`config.mk`:
```
export PLATFORM = asap7
export DESIGN_NAME = bf_uart_io_flat
export DESIGN_NICKNAME = d
export VERILOG_FILES = /design/src/rtl/bf_uart_io_if.sv /design/src/rtl/bf_uart_io.sv /design/src/flat_wrapper.sv
export SDC_FILE = /design/constraint.sdc
export NUM_CORES = 1
export LEC_CHECK = 0
export ABC_AREA = 0
export BUFFER_PORTS_ARGS = -buffer_cell BUFx4_ASAP7_75t_R
export CAP_MARGIN = 20
export CORE_ASPECT_RATIO = 0.8
export CORE_MARGIN = 2.5
export CORE_UTILIZATION = 47
export CORNER = BC
export CTS_CLUSTER_SIZE = 20
export DETAILED_ROUTE_END_ITERATION = 12
export PLACE_DENSITY = 0.66
export REMOVE_ABC_BUFFERS = 1
export SLEW_MARGIN = 20
export SYNTH_ARGS = -nofsm -noshare
export SYNTH_HDL_FRONTEND = slang
export SYNTH_SLANG_ARGS = --single-unit
```
`constraint.sdc`:
```
# times in ps, capacitances in fF
create_clock -name clk -period 490 [get_ports clk]
set_clock_uncertainty 20 [all_clocks]
set_input_delay 73.5 -clock clk [delete_from_list [all_inputs] [get_ports clk]]
set_output_delay 73.5 -clock clk [all_outputs]
set_load 2 [all_outputs]
```
`src/rtl/bf_uart_io_if.sv`:
```
// bf_uart_io_if: bfcpu io_* port bundle between the CPU and bf_uart_io.
// Ports: master = CPU (req/dir/wdata out, ack/rdata in); slave = peripheral.
interface bf_uart_io_if;
    logic       io_req;
    logic       io_dir;
    logic [7:0] io_wdata;
    logic       io_ack;
    logic [7:0] io_rdata;

    modport master (
        output io_req, io_dir, io_wdata,
        input  io_ack, io_rdata
    );

    modport slave (
        input  io_req, io_dir, io_wdata,
        output io_ack, io_rdata
    );
endinterface

```
`src/rtl/bf_uart_io.sv`:
```
// bf_uart_io: bfcpu I/O peripheral; '.' sends a byte and ',' receives a
// byte over an 8N1 UART, with 2^FIFO_AW-entry TX and RX FIFOs.
// Ports: clk, rst (sync, active-high), io (bf_uart_io_if.slave:
// io_req/io_dir/io_wdata in, io_ack/io_rdata out), uart_rx in, uart_tx out.
// Option BF_UART_CRLF_EN: a write of 0x0A is sent as 0x0D,0x0A.

`ifndef DIRECTION_WRITE
`define DIRECTION_WRITE 1'b1
`endif

module bf_uart_fifo #(
    parameter int AW = 4
) (
    input  logic        clk,
    input  logic        rst,
    input  logic        push,
    input  logic [7:0]  wdata,
    input  logic        pop,
    output logic [7:0]  rdata,
    output logic [AW:0] count
);
    logic [7:0]  mem [2**AW];
    logic [AW:0] wp;
    logic [AW:0] rp;

    always_ff @(posedge clk) begin
        if (rst) begin
            wp <= '0;
            rp <= '0;
        end else begin
            if (push) wp <= wp + (AW+1)'(1);
            if (pop)  rp <= rp + (AW+1)'(1);
        end
    end

    always_ff @(posedge clk) begin
        if (push) mem[wp[AW-1:0]] <= wdata;
    end

    // Show-ahead read: the head byte is visible before the pop.
    assign rdata = mem[rp[AW-1:0]];
    assign count = wp - rp;
endmodule

module bf_uart_io #(
    parameter int CLKS_PER_BIT = 434,
    parameter int FIFO_AW      = 4
) (
    input  logic        clk,
    input  logic        rst,
    bf_uart_io_if.slave io,
    input  logic        uart_rx,
    output logic        uart_tx
);
    localparam int CW = $clog2(CLKS_PER_BIT);
    localparam logic [CW-1:0] CNT_MAX  = CW'(CLKS_PER_BIT - 1);
    localparam logic [CW-1:0] CNT_HALF = CW'(CLKS_PER_BIT / 2 - 1);
`ifdef BF_UART_CRLF_EN
    localparam logic [FIFO_AW:0] TWO_FREE =
        (FIFO_AW+1)'(2 ** FIFO_AW - 2);
`endif

    // FIFOs
    logic               tx_push;
    logic [7:0]         tx_wdata;
    logic               tx_pop;
    logic [7:0]         tx_rdata;
    logic [FIFO_AW:0]   tx_count;
    logic               tx_full;
    logic               tx_empty;

    logic               rx_push;
    logic               rx_pop;
    logic [7:0]         rx_rdata;
    logic [FIFO_AW:0]   rx_count;
    logic               rx_full;
    logic               rx_empty;

    assign tx_full  = tx_count[FIFO_AW];
    assign tx_empty = (tx_count == '0);
    assign rx_full  = rx_count[FIFO_AW];
    assign rx_empty = (rx_count == '0);

    // IO handshake
    typedef enum logic [1:0] {
        IO_IDLE,
`ifdef BF_UART_CRLF_EN
        IO_LF,
`endif
        IO_ACK
    } io_state_t;

    io_state_t  io_state_q;
    io_state_t  io_state_d;
    logic [7:0] rdata_q;

    always_ff @(posedge clk) begin
        if (rst) begin
            io_state_q <= IO_IDLE;
            rdata_q    <= 8'h00;
        end else begin
            io_state_q <= io_state_d;
            if (rx_pop) rdata_q <= rx_rdata;
        end
    end

    always_comb begin
        io_state_d = io_state_q;
        tx_push    = 1'b0;
        tx_wdata   = io.io_wdata;
        rx_pop     = 1'b0;
        unique case (io_state_q)
            IO_IDLE: begin
                if (io.io_req) begin
                    if (io.io_dir == `DIRECTION_WRITE) begin
`ifdef BF_UART_CRLF_EN
                        if (io.io_wdata == 8'h0A) begin
                            // Both bytes of CR LF must fit up front.
                            if (tx_count <= TWO_FREE) begin
                                tx_push    = 1'b1;
                                tx_wdata   = 8'h0D;
                                io_state_d = IO_LF;
                            end
                        end else if (!tx_full) begin
                            tx_push    = 1'b1;
                            io_state_d = IO_ACK;
                        end
`else
                        if (!tx_full) begin
                            tx_push    = 1'b1;
                            io_state_d = IO_ACK;
                        end
`endif
                    end else if (!rx_empty) begin
                        rx_pop     = 1'b1;
                        io_state_d = IO_ACK;
                    end
                end
            end
`ifdef BF_UART_CRLF_EN
            IO_LF: begin
                tx_push    = 1'b1;
                tx_wdata   = 8'h0A;
                io_state_d = IO_ACK;
            end
`endif
            IO_ACK: begin
                // io_req is still high here; it is deliberately ignored.
                io_state_d = IO_IDLE;
            end
            default: io_state_d = IO_IDLE;
        endcase
    end

    assign io.io_ack   = (io_state_q == IO_ACK);
    assign io.io_rdata = rdata_q;

    // TX shifter
    typedef enum logic [1:0] {
        TX_IDLE,
        TX_START,
        TX_DATA,
        TX_STOP
    } tx_state_t;

    tx_state_t     tx_state_q;
    tx_state_t     tx_state_d;
    logic [CW-1:0] tx_cnt_q;
    logic [CW-1:0] tx_cnt_d;
    logic [2:0]    tx_bit_q;
    logic [2:0]    tx_bit_d;
    logic [7:0]    tx_sh_q;
    logic [7:0]    tx_sh_d;
    logic          tx_line_q;
    logic          tx_line_d;

    always_ff @(posedge clk) begin
        if (rst) begin
            tx_state_q <= TX_IDLE;
            tx_cnt_q   <= '0;
            tx_bit_q   <= '0;
            tx_sh_q    <= '0;
            tx_line_q  <= 1'b1;
        end else begin
            tx_state_q <= tx_state_d;
            tx_cnt_q   <= tx_cnt_d;
            tx_bit_q   <= tx_bit_d;
            tx_sh_q    <= tx_sh_d;
            tx_line_q  <= tx_line_d;
        end
    end

    always_comb begin
        tx_state_d = tx_state_q;
        tx_cnt_d   = tx_cnt_q;
        tx_bit_d   = tx_bit_q;
        tx_sh_d    = tx_sh_q;
        tx_pop     = 1'b0;
        unique case (tx_state_q)
            TX_IDLE: begin
                if (!tx_empty) begin
                    tx_pop     = 1'b1;
                    tx_sh_d    = tx_rdata;
                    tx_cnt_d   = '0;
                    tx_state_d = TX_START;
                end
            end
            TX_START: begin
                if (tx_cnt_q == CNT_MAX) begin
                    tx_cnt_d   = '0;
                    tx_bit_d   = '0;
                    tx_state_d = TX_DATA;
                end else begin
                    tx_cnt_d = tx_cnt_q + CW'(1);
                end
            end
            TX_DATA: begin
                if (tx_cnt_q == CNT_MAX) begin
                    tx_cnt_d = '0;
                    tx_sh_d  = {1'b0, tx_sh_q[7:1]};
                    if (tx_bit_q == 3'd7) begin
                        tx_state_d = TX_STOP;
                    end else begin
                        tx_bit_d = tx_bit_q + 3'd1;
                    end
                end else begin
                    tx_cnt_d = tx_cnt_q + CW'(1);
                end
            end
            TX_STOP: begin
                if (tx_cnt_q == CNT_MAX) begin
                    tx_cnt_d = '0;
                    // Chain frames with no idle gap.
                    if (!tx_empty) begin
                        tx_pop     = 1'b1;
                        tx_sh_d    = tx_rdata;
                        tx_state_d = TX_START;
                    end else begin
                        tx_state_d = TX_IDLE;
                    end
                end else begin
                    tx_cnt_d = tx_cnt_q + CW'(1);
                end
            end
            default: tx_state_d = TX_IDLE;
        endcase

        // Line level follows the next state so uart_tx is a flop.
        tx_line_d = 1'b1;
        if (tx_state_d == TX_START) begin
            tx_line_d = 1'b0;
        end else if (tx_state_d == TX_DATA) begin
            tx_line_d = tx_sh_d[0];
        end
    end

    assign uart_tx = tx_line_q;

    // RX sampler
    typedef enum logic [2:0] {
        RX_IDLE,
        RX_START,
        RX_DATA,
        RX_STOP,
        RX_BREAK
    } rx_state_t;

    logic          rx_meta;
    logic          rx_s;
    rx_state_t     rx_state_q;
    rx_state_t     rx_state_d;
    logic [CW-1:0] rx_cnt_q;
    logic [CW-1:0] rx_cnt_d;
    logic [2:0]    rx_bit_q;
    logic [2:0]    rx_bit_d;
    logic [7:0]    rx_sh_q;
    logic [7:0]    rx_sh_d;

    always_ff @(posedge clk) begin
        if (rst) begin
            rx_meta    <= 1'b1;
            rx_s       <= 1'b1;
            rx_state_q <= RX_IDLE;
            rx_cnt_q   <= '0;
            rx_bit_q   <= '0;
            rx_sh_q    <= '0;
        end else begin
            rx_meta    <= uart_rx;
            rx_s       <= rx_meta;
            rx_state_q <= rx_state_d;
            rx_cnt_q   <= rx_cnt_d;
            rx_bit_q   <= rx_bit_d;
            rx_sh_q    <= rx_sh_d;
        end
    end

    always_comb begin
        rx_state_d = rx_state_q;
        rx_cnt_d   = rx_cnt_q;
        rx_bit_d   = rx_bit_q;
        rx_sh_d    = rx_sh_q;
        rx_push    = 1'b0;
        unique case (rx_state_q)
            RX_IDLE: begin
                if (!rx_s) begin
                    rx_cnt_d   = '0;
                    rx_state_d = RX_START;
                end
            end
            RX_START: begin
                // Mid-start re-check rejects short glitches.
                if (rx_cnt_q == CNT_HALF) begin
                    rx_cnt_d   = '0;
                    rx_bit_d   = '0;
                    rx_state_d = rx_s ? RX_IDLE : RX_DATA;
                end else begin
                    rx_cnt_d = rx_cnt_q + CW'(1);
                end
            end
            RX_DATA: begin
                if (rx_cnt_q == CNT_MAX) begin
                    rx_cnt_d = '0;
                    rx_sh_d  = {rx_s, rx_sh_q[7:1]};
                    if (rx_bit_q == 3'd7) begin
                        rx_state_d = RX_STOP;
                    end else begin
                        rx_bit_d = rx_bit_q + 3'd1;
                    end
                end else begin
                    rx_cnt_d = rx_cnt_q + CW'(1);
                end
            end
            RX_STOP: begin
                if (rx_cnt_q == CNT_MAX) begin
                    rx_cnt_d = '0;
                    if (rx_s) begin
                        // Overflow drops the byte silently.
                        rx_push    = !rx_full;
                        rx_state_d = RX_IDLE;
                    end else begin
                        rx_state_d = RX_BREAK;
                    end
                end else begin
                    rx_cnt_d = rx_cnt_q + CW'(1);
                end
            end
            RX_BREAK: begin
                if (rx_s) rx_state_d = RX_IDLE;
            end
            default: rx_state_d = RX_IDLE;
        endcase
    end

    bf_uart_fifo #(.AW(FIFO_AW)) u_tx_fifo (
        .clk   (clk),
        .rst   (rst),
        .push  (tx_push),
        .wdata (tx_wdata),
        .pop   (tx_pop),
        .rdata (tx_rdata),
        .count (tx_count)
    );

    bf_uart_fifo #(.AW(FIFO_AW)) u_rx_fifo (
        .clk   (clk),
        .rst   (rst),
        .push  (rx_push),
        .wdata (rx_sh_q),
        .pop   (rx_pop),
        .rdata (rx_rdata),
        .count (rx_count)
    );
endmodule

```
`src/flat_wrapper.sv`:
```
// flat-port wrapper written by rule: the top's interface ports become plain ports
module bf_uart_io_flat 
#(
    parameter int CLKS_PER_BIT = 434,
    parameter int FIFO_AW      = 4
)
  (clk, rst, uart_rx, uart_tx, io_io_req, io_io_dir, io_io_wdata, io_io_ack, io_io_rdata);
  bf_uart_io_if io_i ();
  input  logic clk;
  input  logic rst;
  input  logic uart_rx;
  output logic uart_tx;
  input wire logic [$bits(io_i.io_req)-1:0] io_io_req;
  input wire logic [$bits(io_i.io_dir)-1:0] io_io_dir;
  input wire logic [$bits(io_i.io_wdata)-1:0] io_io_wdata;
  output wire logic [$bits(io_i.io_ack)-1:0] io_io_ack;
  output wire logic [$bits(io_i.io_rdata)-1:0] io_io_rdata;
  assign io_i.io_req = io_io_req;
  assign io_i.io_dir = io_io_dir;
  assign io_i.io_wdata = io_io_wdata;
  assign io_io_ack = io_i.io_ack;
  assign io_io_rdata = io_i.io_rdata;
  bf_uart_io #(.CLKS_PER_BIT(CLKS_PER_BIT), .FIFO_AW(FIFO_AW)) u_core (.clk(clk), .rst(rst), .io(io_i), .uart_rx(uart_rx), .uart_tx(uart_tx));
endmodule
```
==> flow_summary.yaml, run 1 <==
logic_synthesis:
  async_flop_share: 0
  synth.distinct_cells: 47
  yosysWarnings: 1
  synthTopCellsByCount: "DFFHQNx1 (337), NAND2x1 (308), INVx1 (188)"
  yosysMostFrequentCell: "DFFHQNx1"
  ys.flop_type: "DFFHQNx1"
  synth_top_area_share: 0.398
  yosysSeqAreaShare: 0.398
  synth_cells: 1924
  avgSynthCellArea_sq_um: 0.128
  ys_ff_latch: 337
  syn_area_sq_um: 247
  yosysTopAreaCell: "DFFHQNx1"
  synth_area_leaders: "DFFHQNx1 (40%), NAND2x1 (11%), OA211x2 (7.7%)"
layout:
  area_growth_pct: 1.03
  fin_util: 0.482
  drive_gt1_frac: 0.289
  final_nets: 1830
  diodes: 0
detailed_routing:
  post-route-drc-count: 0
  drtIter0Drc: 449
  drtPass1Iterations: 4
  wire_per_inst_um: 2.47
  avgViaCountPerCell: 7.96
  wl_m2_um: 2340
  dr_wl_m3_um: 2150
  vias: 16000
  final_antenna_net_count: 0
  wl_m4_um: 415
  routed_wirelength_um: 4980
cts:
  cts_root_buf: "BUFx8"
  cts.path.max_buffers: 3
  hold_buffers: 0
  postCtsSetupRepairBufs: 0
  tritoncts: "done"
  clkSinkCount: 337
  clock_latency_ps: 71
  post_cts_resized: 0
  clk_pin_slew_worst_paths_ps: 18
  cts_max_level: 1
  cts_made_buffers: 20
flow_run:
  cap_violations: 0
critical_path:
  worstPathArrival_ps: 436
  critPathKind: "flip-flop to flip-flop"
  path_max_fanout: 21
  start_kind: "flip-flop"
  crit_required_ps: 522
  end_kind: "flip-flop"
timing:
  setup_viol: 0
  min_period_ps: 404
  tightestPinTransition_ps: 248
  slew_violations: 0
  hold_viol_final: 0
  rsz0062_at_grt: "no"
  fmax_mhz: 2470
  finalCritPeriodShare: 0.825
  max_slew_margin: 0.225
global_routing:
  grt_max_degree: 133
  grt_use_m4: 0.0153
  grt_usage: 0.0746
  grt_pass1_wl_um: 7660
  grt.busiest_layer: "M2"
  gr-total-overflow: 0
  grt_pass1_vias: 14100
  use_m2: 0.207
  use_m3: 0.134
floorplan:
  initial_utilization: 0.477
  dieArea_sq_um: 781
  placementRows: 75
  dieHeight_um: 25.5
  die_w_um: 30.6
  core_region_area_sq_um: 517
  ios: 23
hold_path:
  holdCritPathClass: "input port to flip-flop"
placement:
  gp_congestion: 0.579
  hpwl_um: 3360
  io_buffers: 22
power_and_ir_drop:
  p_leak_nw: 174
  peakVddDrop_uv: 4010
  fin_total_pwr_mw: 2.62
  power.density_mw_per_mm2: 10500
status:
  outcome: "complete, no violations"
## logic make-up after synthesis
group                     share of synthesized area
AOI/OAI and AO/OA                             0.244
buffers and inverters                        0.0870
and+or+nand+nor                               0.259
xor gates and xnor gates                     0.0125
DFF                                           0.398
## sequential cells by signal, summed over array words and instances (netlist names), 2 cells and up, named ones only
| register | count |
|---|---|
| u_core.u_rx_fifo.rp | 5 |
| u_core.u_rx_fifo.wp | 5 |
| u_core.tx_sh_q | 8 |
| u_core.tx_state_q | 2 |
| u_core.rx_sh_q | 8 |
| u_core.tx_bit_q | 3 |
| u_core.u_tx_fifo.mem | 128 |
| u_core.rx_bit_q | 3 |
| u_core.rx_state_q | 3 |
| u_core.u_rx_fifo.mem | 128 |
| u_core.tx_cnt_q | 9 |
| u_core.rx_cnt_q | 9 |
| u_core.u_tx_fifo.rp | 5 |
| u_core.u_tx_fifo.wp | 5 |
| u_core.io.io_rdata | 8 |
## cells in the final DEF, fill, tap and decap left out, drive strengths merged, types with 6 or more instances in the layout
cell      n
DFFHQN  337
NAND2   308
INV     191
OA211   163
AND2    155
AOI21   133
OAI21    89
OA21     78
OR3      71
BUF      61
AND3     55
OR5      28
OR2      22
OR4      21
AO21     17
AND4     15
NOR2     15
XNOR2    13
AND5      8
AOI22     7
AOI211    7
XOR2      6
## path summary, 6_finish.rpt
kind / cells past startpoint / slack, ps / start / endpoint
max reg2reg: 7 / 86 / u_core.u_rx_fifo.wp[1] / u_core.u_rx_fifo.mem[0][7]
min reg2reg: 1 / 11 / u_core.rx_meta / u_core.rx_s
min: 2 / 8 / rst / u_core.tx_cnt_q[8]
max: 7 / 86 / u_core.u_rx_fifo.wp[1] / u_core.u_rx_fifo.mem[0][7]
## routing by layer
layer	part of all wire	vias to the layer above
M1	-	6245
M2	0.47	8989
M3	0.43	740
M4	0.083	59
M5	0.014	0
M6	0	0
M7	0	-
## cell type report
cell class,count,area (sq um)
Tap cell,188,5.48
Multi-Input combinational cell,1236,127
Timing Repair Buffer,31,3.08
Clock buffer,30,7.00
Inverter,191,8.41
Sequential cell,337,98.3
Fill cell,2651,268
## worst max-delay path, cell delays in order (launching register included)
cell and delay (ps):
DFFHQNx1 70, INVx1 39, AO211x2 28, AND5x1 30
OR5x1 56, NOR2x1 66, AND5x2 55, AOI21x1 13
## power by group
group / total, mW / switching, mW / leakage, nW / internal (mW)
Combinational: 0.606 / 0.321 / 121 / 0.285
Sequential: 1.26 / 0.0908 / 46.0 / 1.17
Clock: 0.751 / 0.362 / 6.76 / 0.389
Total: 2.62 / 0.774 / 174 / 1.85
## metrics by stage
stage / hold slack (ps) / area, sq um / setup TNS (ps) / instances / setup WS (ps)
floorplan: 10.4 / 234 / -22172 / 1764 / -154
global placement: 11.0 / 242 / 0 / 1982 / 111
detailed placement: 10.6 / 242 / 0 / 1982 / 104
CTS: 0.638 / 249 / 0 / 2012 / 94.4
global route: 6.61 / 249 / 0 / 2013 / 75.9
finish: 7.63 / 249 / 0 / 2013 / 85.7
Power figures use the tool's default switching activity.
==> inputs of run 2 (changes only) <==
--- a/config.mk
+++ b/config.mk
@@ -5,7 +5,7 @@
 export SDC_FILE = /design/constraint.sdc
 export NUM_CORES = 1
 export LEC_CHECK = 0
-export ABC_AREA = 0
+export ABC_AREA = 1
 export BUFFER_PORTS_ARGS = -buffer_cell BUFx4_ASAP7_75t_R
 export CAP_MARGIN = 20
 export CORE_ASPECT_RATIO = 0.8
==> constraint.sdc (replaced) <==
# times in ps, capacitances in fF
create_clock -name clk -period 380 [get_ports clk]
set_clock_uncertainty 20 [all_clocks]
set_input_delay 57 -clock clk [delete_from_list [all_inputs] [get_ports clk]]
set_output_delay 57 -clock clk [all_outputs]
set_load 2 [all_outputs]
==> run 2 against run 1 <==
Against the previous run:
- global-route usage increased by 0.28 points
- first-iteration DRC count decreased by 17%
- sequential share of layout area decreased by 6.3 points
- critical path type unchanged
==> flow_summary.yaml, run 2 <==
status:
  outcome: "complete, no violations"
detailed_routing:
  post-route-drc-count: 0
  drtPass1Iterations: 4
  vias: 19500
  avgViaCountPerCell: 7.67
  routed_wirelength_um: 5870
  final_antenna_net_count: 0
  drtIter0Drc: 371
  wire_per_inst_um: 2.31
layout:
  diodes: 0
  fin_area_sq_um: 297
  mostFrequentLayoutCell: "NAND2x1"
  drive_gt1_frac: 0.115
  final_cell_mix: "NAND2x1 (355), DFFHQNx1 (336), INVx1 (332)"
  layoutNonFillerInstCount: 2541
  area_growth_pct: 2.18
  final_nets: 2350
power_and_ir_drop:
  fin_total_pwr_mw: 3.50
  switching_share: 0.321
  p_leak_nw: 189
  peakVddDrop_uv: 4690
  p_clk_frac: 0.273
  p_sw_mw: 1.12
  seqPwrFrac: 0.438
  power.density_mw_per_mm2: 11800
  p_int_mw: 2.37
  comb_power_share: 0.289
timing:
  worst_slack_ps: 45.4
  tightestPinTransition_ps: 220
  hold_viol_final: 0
  rsz0062_at_grt: "no"
  slew_violations: 0
  finalCritPeriodShare: 0.881
  max_slew_margin: 0.313
  setup_viol: 0
  min_period_ps: 335
  fmax_mhz: 2990
critical_path:
  path_max_fanout: 64
  start_kind: "flip-flop"
  worst-path-buf-inv: 2
  cp_common_cell: "NAND2x1"
  slowest_delay_ps: 66
  slowest_stage: "DFFHQNx1"
  path_delay_family: "simple AND/OR/NAND/NOR gates"
  end_kind: "flip-flop"
  path_cells: "INVx2 > NAND2x1 > OAI21x1 > AOI21x1 > NAND2x1 > AOI21x1 > NAND2x1 > BUFx3 > OR4x1 > NAND2x1"
  crit_required_ps: 416
  worstPathArrival_ps: 371
  critPathKind: "flip-flop to flip-flop"
cts:
  cts_max_level: 1
  clock_latency_ps: 71
  cts.path.max_buffers: 3
  hold_buffers: 18
  clkSinkCount: 337
  postCtsSetupRepairBufs: 0
  cts_made_buffers: 20
  clk_pin_slew_worst_paths_ps: 14
  post_cts_resized: 0
  tritoncts: "done"
  cts_root_buf: "BUFx8"
logic_synthesis:
  yosysTopAreaCell: "DFFHQNx1"
  synth.distinct_cells: 36
  synthAdderAreaFrac: 0
  synthTopCellsByCount: "NAND2x1 (355), DFFHQNx1 (337), INVx1 (332)"
  synth_top_area_share: 0.338
  synthSimpleGateAreaFrac: 0.293
  synth_compound_area_frac: 0.251
  ys.flop_type: "DFFHQNx1"
  yosysSeqAreaShare: 0.338
  avgSynthCellArea_sq_um: 0.121
  synth_comb_area_leader: "simple AND/OR/NAND/NOR gates"
  synth_area_leaders: "DFFHQNx1 (34%), OAI21x1 (11%), NAND2x1 (11%)"
  ys_ff_latch: 337
  yosysWarnings: 1
  async_flop_share: 0
  yosysMostFrequentCell: "NAND2x1"
  syn_area_sq_um: 290
  synth_cells: 2407
  synth-xor-area-share: 0.0122
floorplan:
  ios: 23
  die_w_um: 32.8
  dieHeight_um: 27.2
  initial_utilization: 0.479
  core_region_area_sq_um: 606
  dieArea_sq_um: 893
  placementRows: 81
global_routing:
  gr-total-overflow: 0
  grt_pass1_wl_um: 9190
  grt_pass1_vias: 17500
  grt_max_degree: 72
  grt_usage: 0.0774
placement:
  place_ws_ps: 54.2
  place_inst: 2500
  place_area_sq_um: 289
  gp_congestion: 0.562
  hpwl_um: 3680
  io_buffers: 22
flow_run:
  cap_violations: 0
hold_path:
  holdCritPathClass: "input port to flip-flop"
run 2: cell types whose count changed after synthesis, moves of 28 or more:
cell     change
NOR2x1     +155
AOI21x1     -43
OA211x2    -152
NAND3x1    +119
OAI21x1    +197
AO21x1     +200
INVx1      +144
OR5x1       -28
OR3x1       -61
AND2x2     -139
OR4x1       +88
NAND2x1     +47
run 2: power groups by stage:
stage	Combinational [mW]	Sequential (mW)	Clock [mW]
after floorplan	0.828	1.62	0
after CTS	1.01	1.53	0.965
after detailed placement	0.999	1.58	0
final	1.01	1.53	0.956
after global routing	1.06	1.53	0.998
after global placement	0.993	1.58	0
run 2: kinds of logic after synthesis:
logic type	after synthesis
xor gates and xnor gates	22
AOI/OAI and AO/OA	685
and+or+nand+nor	835
buffers and inverters	528
DFF	337
run 2: path summary, 6_finish.rpt:
check                              start                     endpoint  slack, ps  cells past startpoint
setup / recovery  u_core.u_tx_fifo.wp[3]  u_core.u_tx_fifo.mem[14][5]         45                     10
hold / removal                       rst         u_core.rx_state_q[1]          6                      2
setup reg to reg  u_core.u_tx_fifo.wp[3]  u_core.u_tx_fifo.mem[14][5]         45                     10
hold reg to reg           u_core.rx_meta                  u_core.rx_s         11                      1
run 2: layout make-up:
cell class              count  area [sq um]
clock buffers              23          6.60
fillers                  3107           309
inverters                 341          15.1
multi-input cells        1542           162
flip-flops and latches    337          98.3
well taps                 203          5.92
repair buffers             95          9.30
run 2: metrics by stage:
step	setup TNS [ps]	hold WS [ps]	utilization
after global placement	0	11.2	0.477
after CTS	0	0.0864	0.490
after global routing	0	1.49	0.490
after detailed placement	0	10.6	0.477
final	0	6.31	0.490
after floorplan	-40098	10.4	-
run 2: per-layer routing:
metal	track usage	routed length [um]
M3	0.148	2700
M2	0.206	2600
M5	0.00896	92
M7	0	0
M4	0.0115	478
M6	0	0
run 2: worst reg2reg max path: cells and delay by family, from the launching register on:
kind                   cells  stage delay [ps]
buffers and inverters      2               68
AO/OA/AOI/OAI              3               49
AND/OR/NAND/NOR            5              118
flip-flops                 1               66
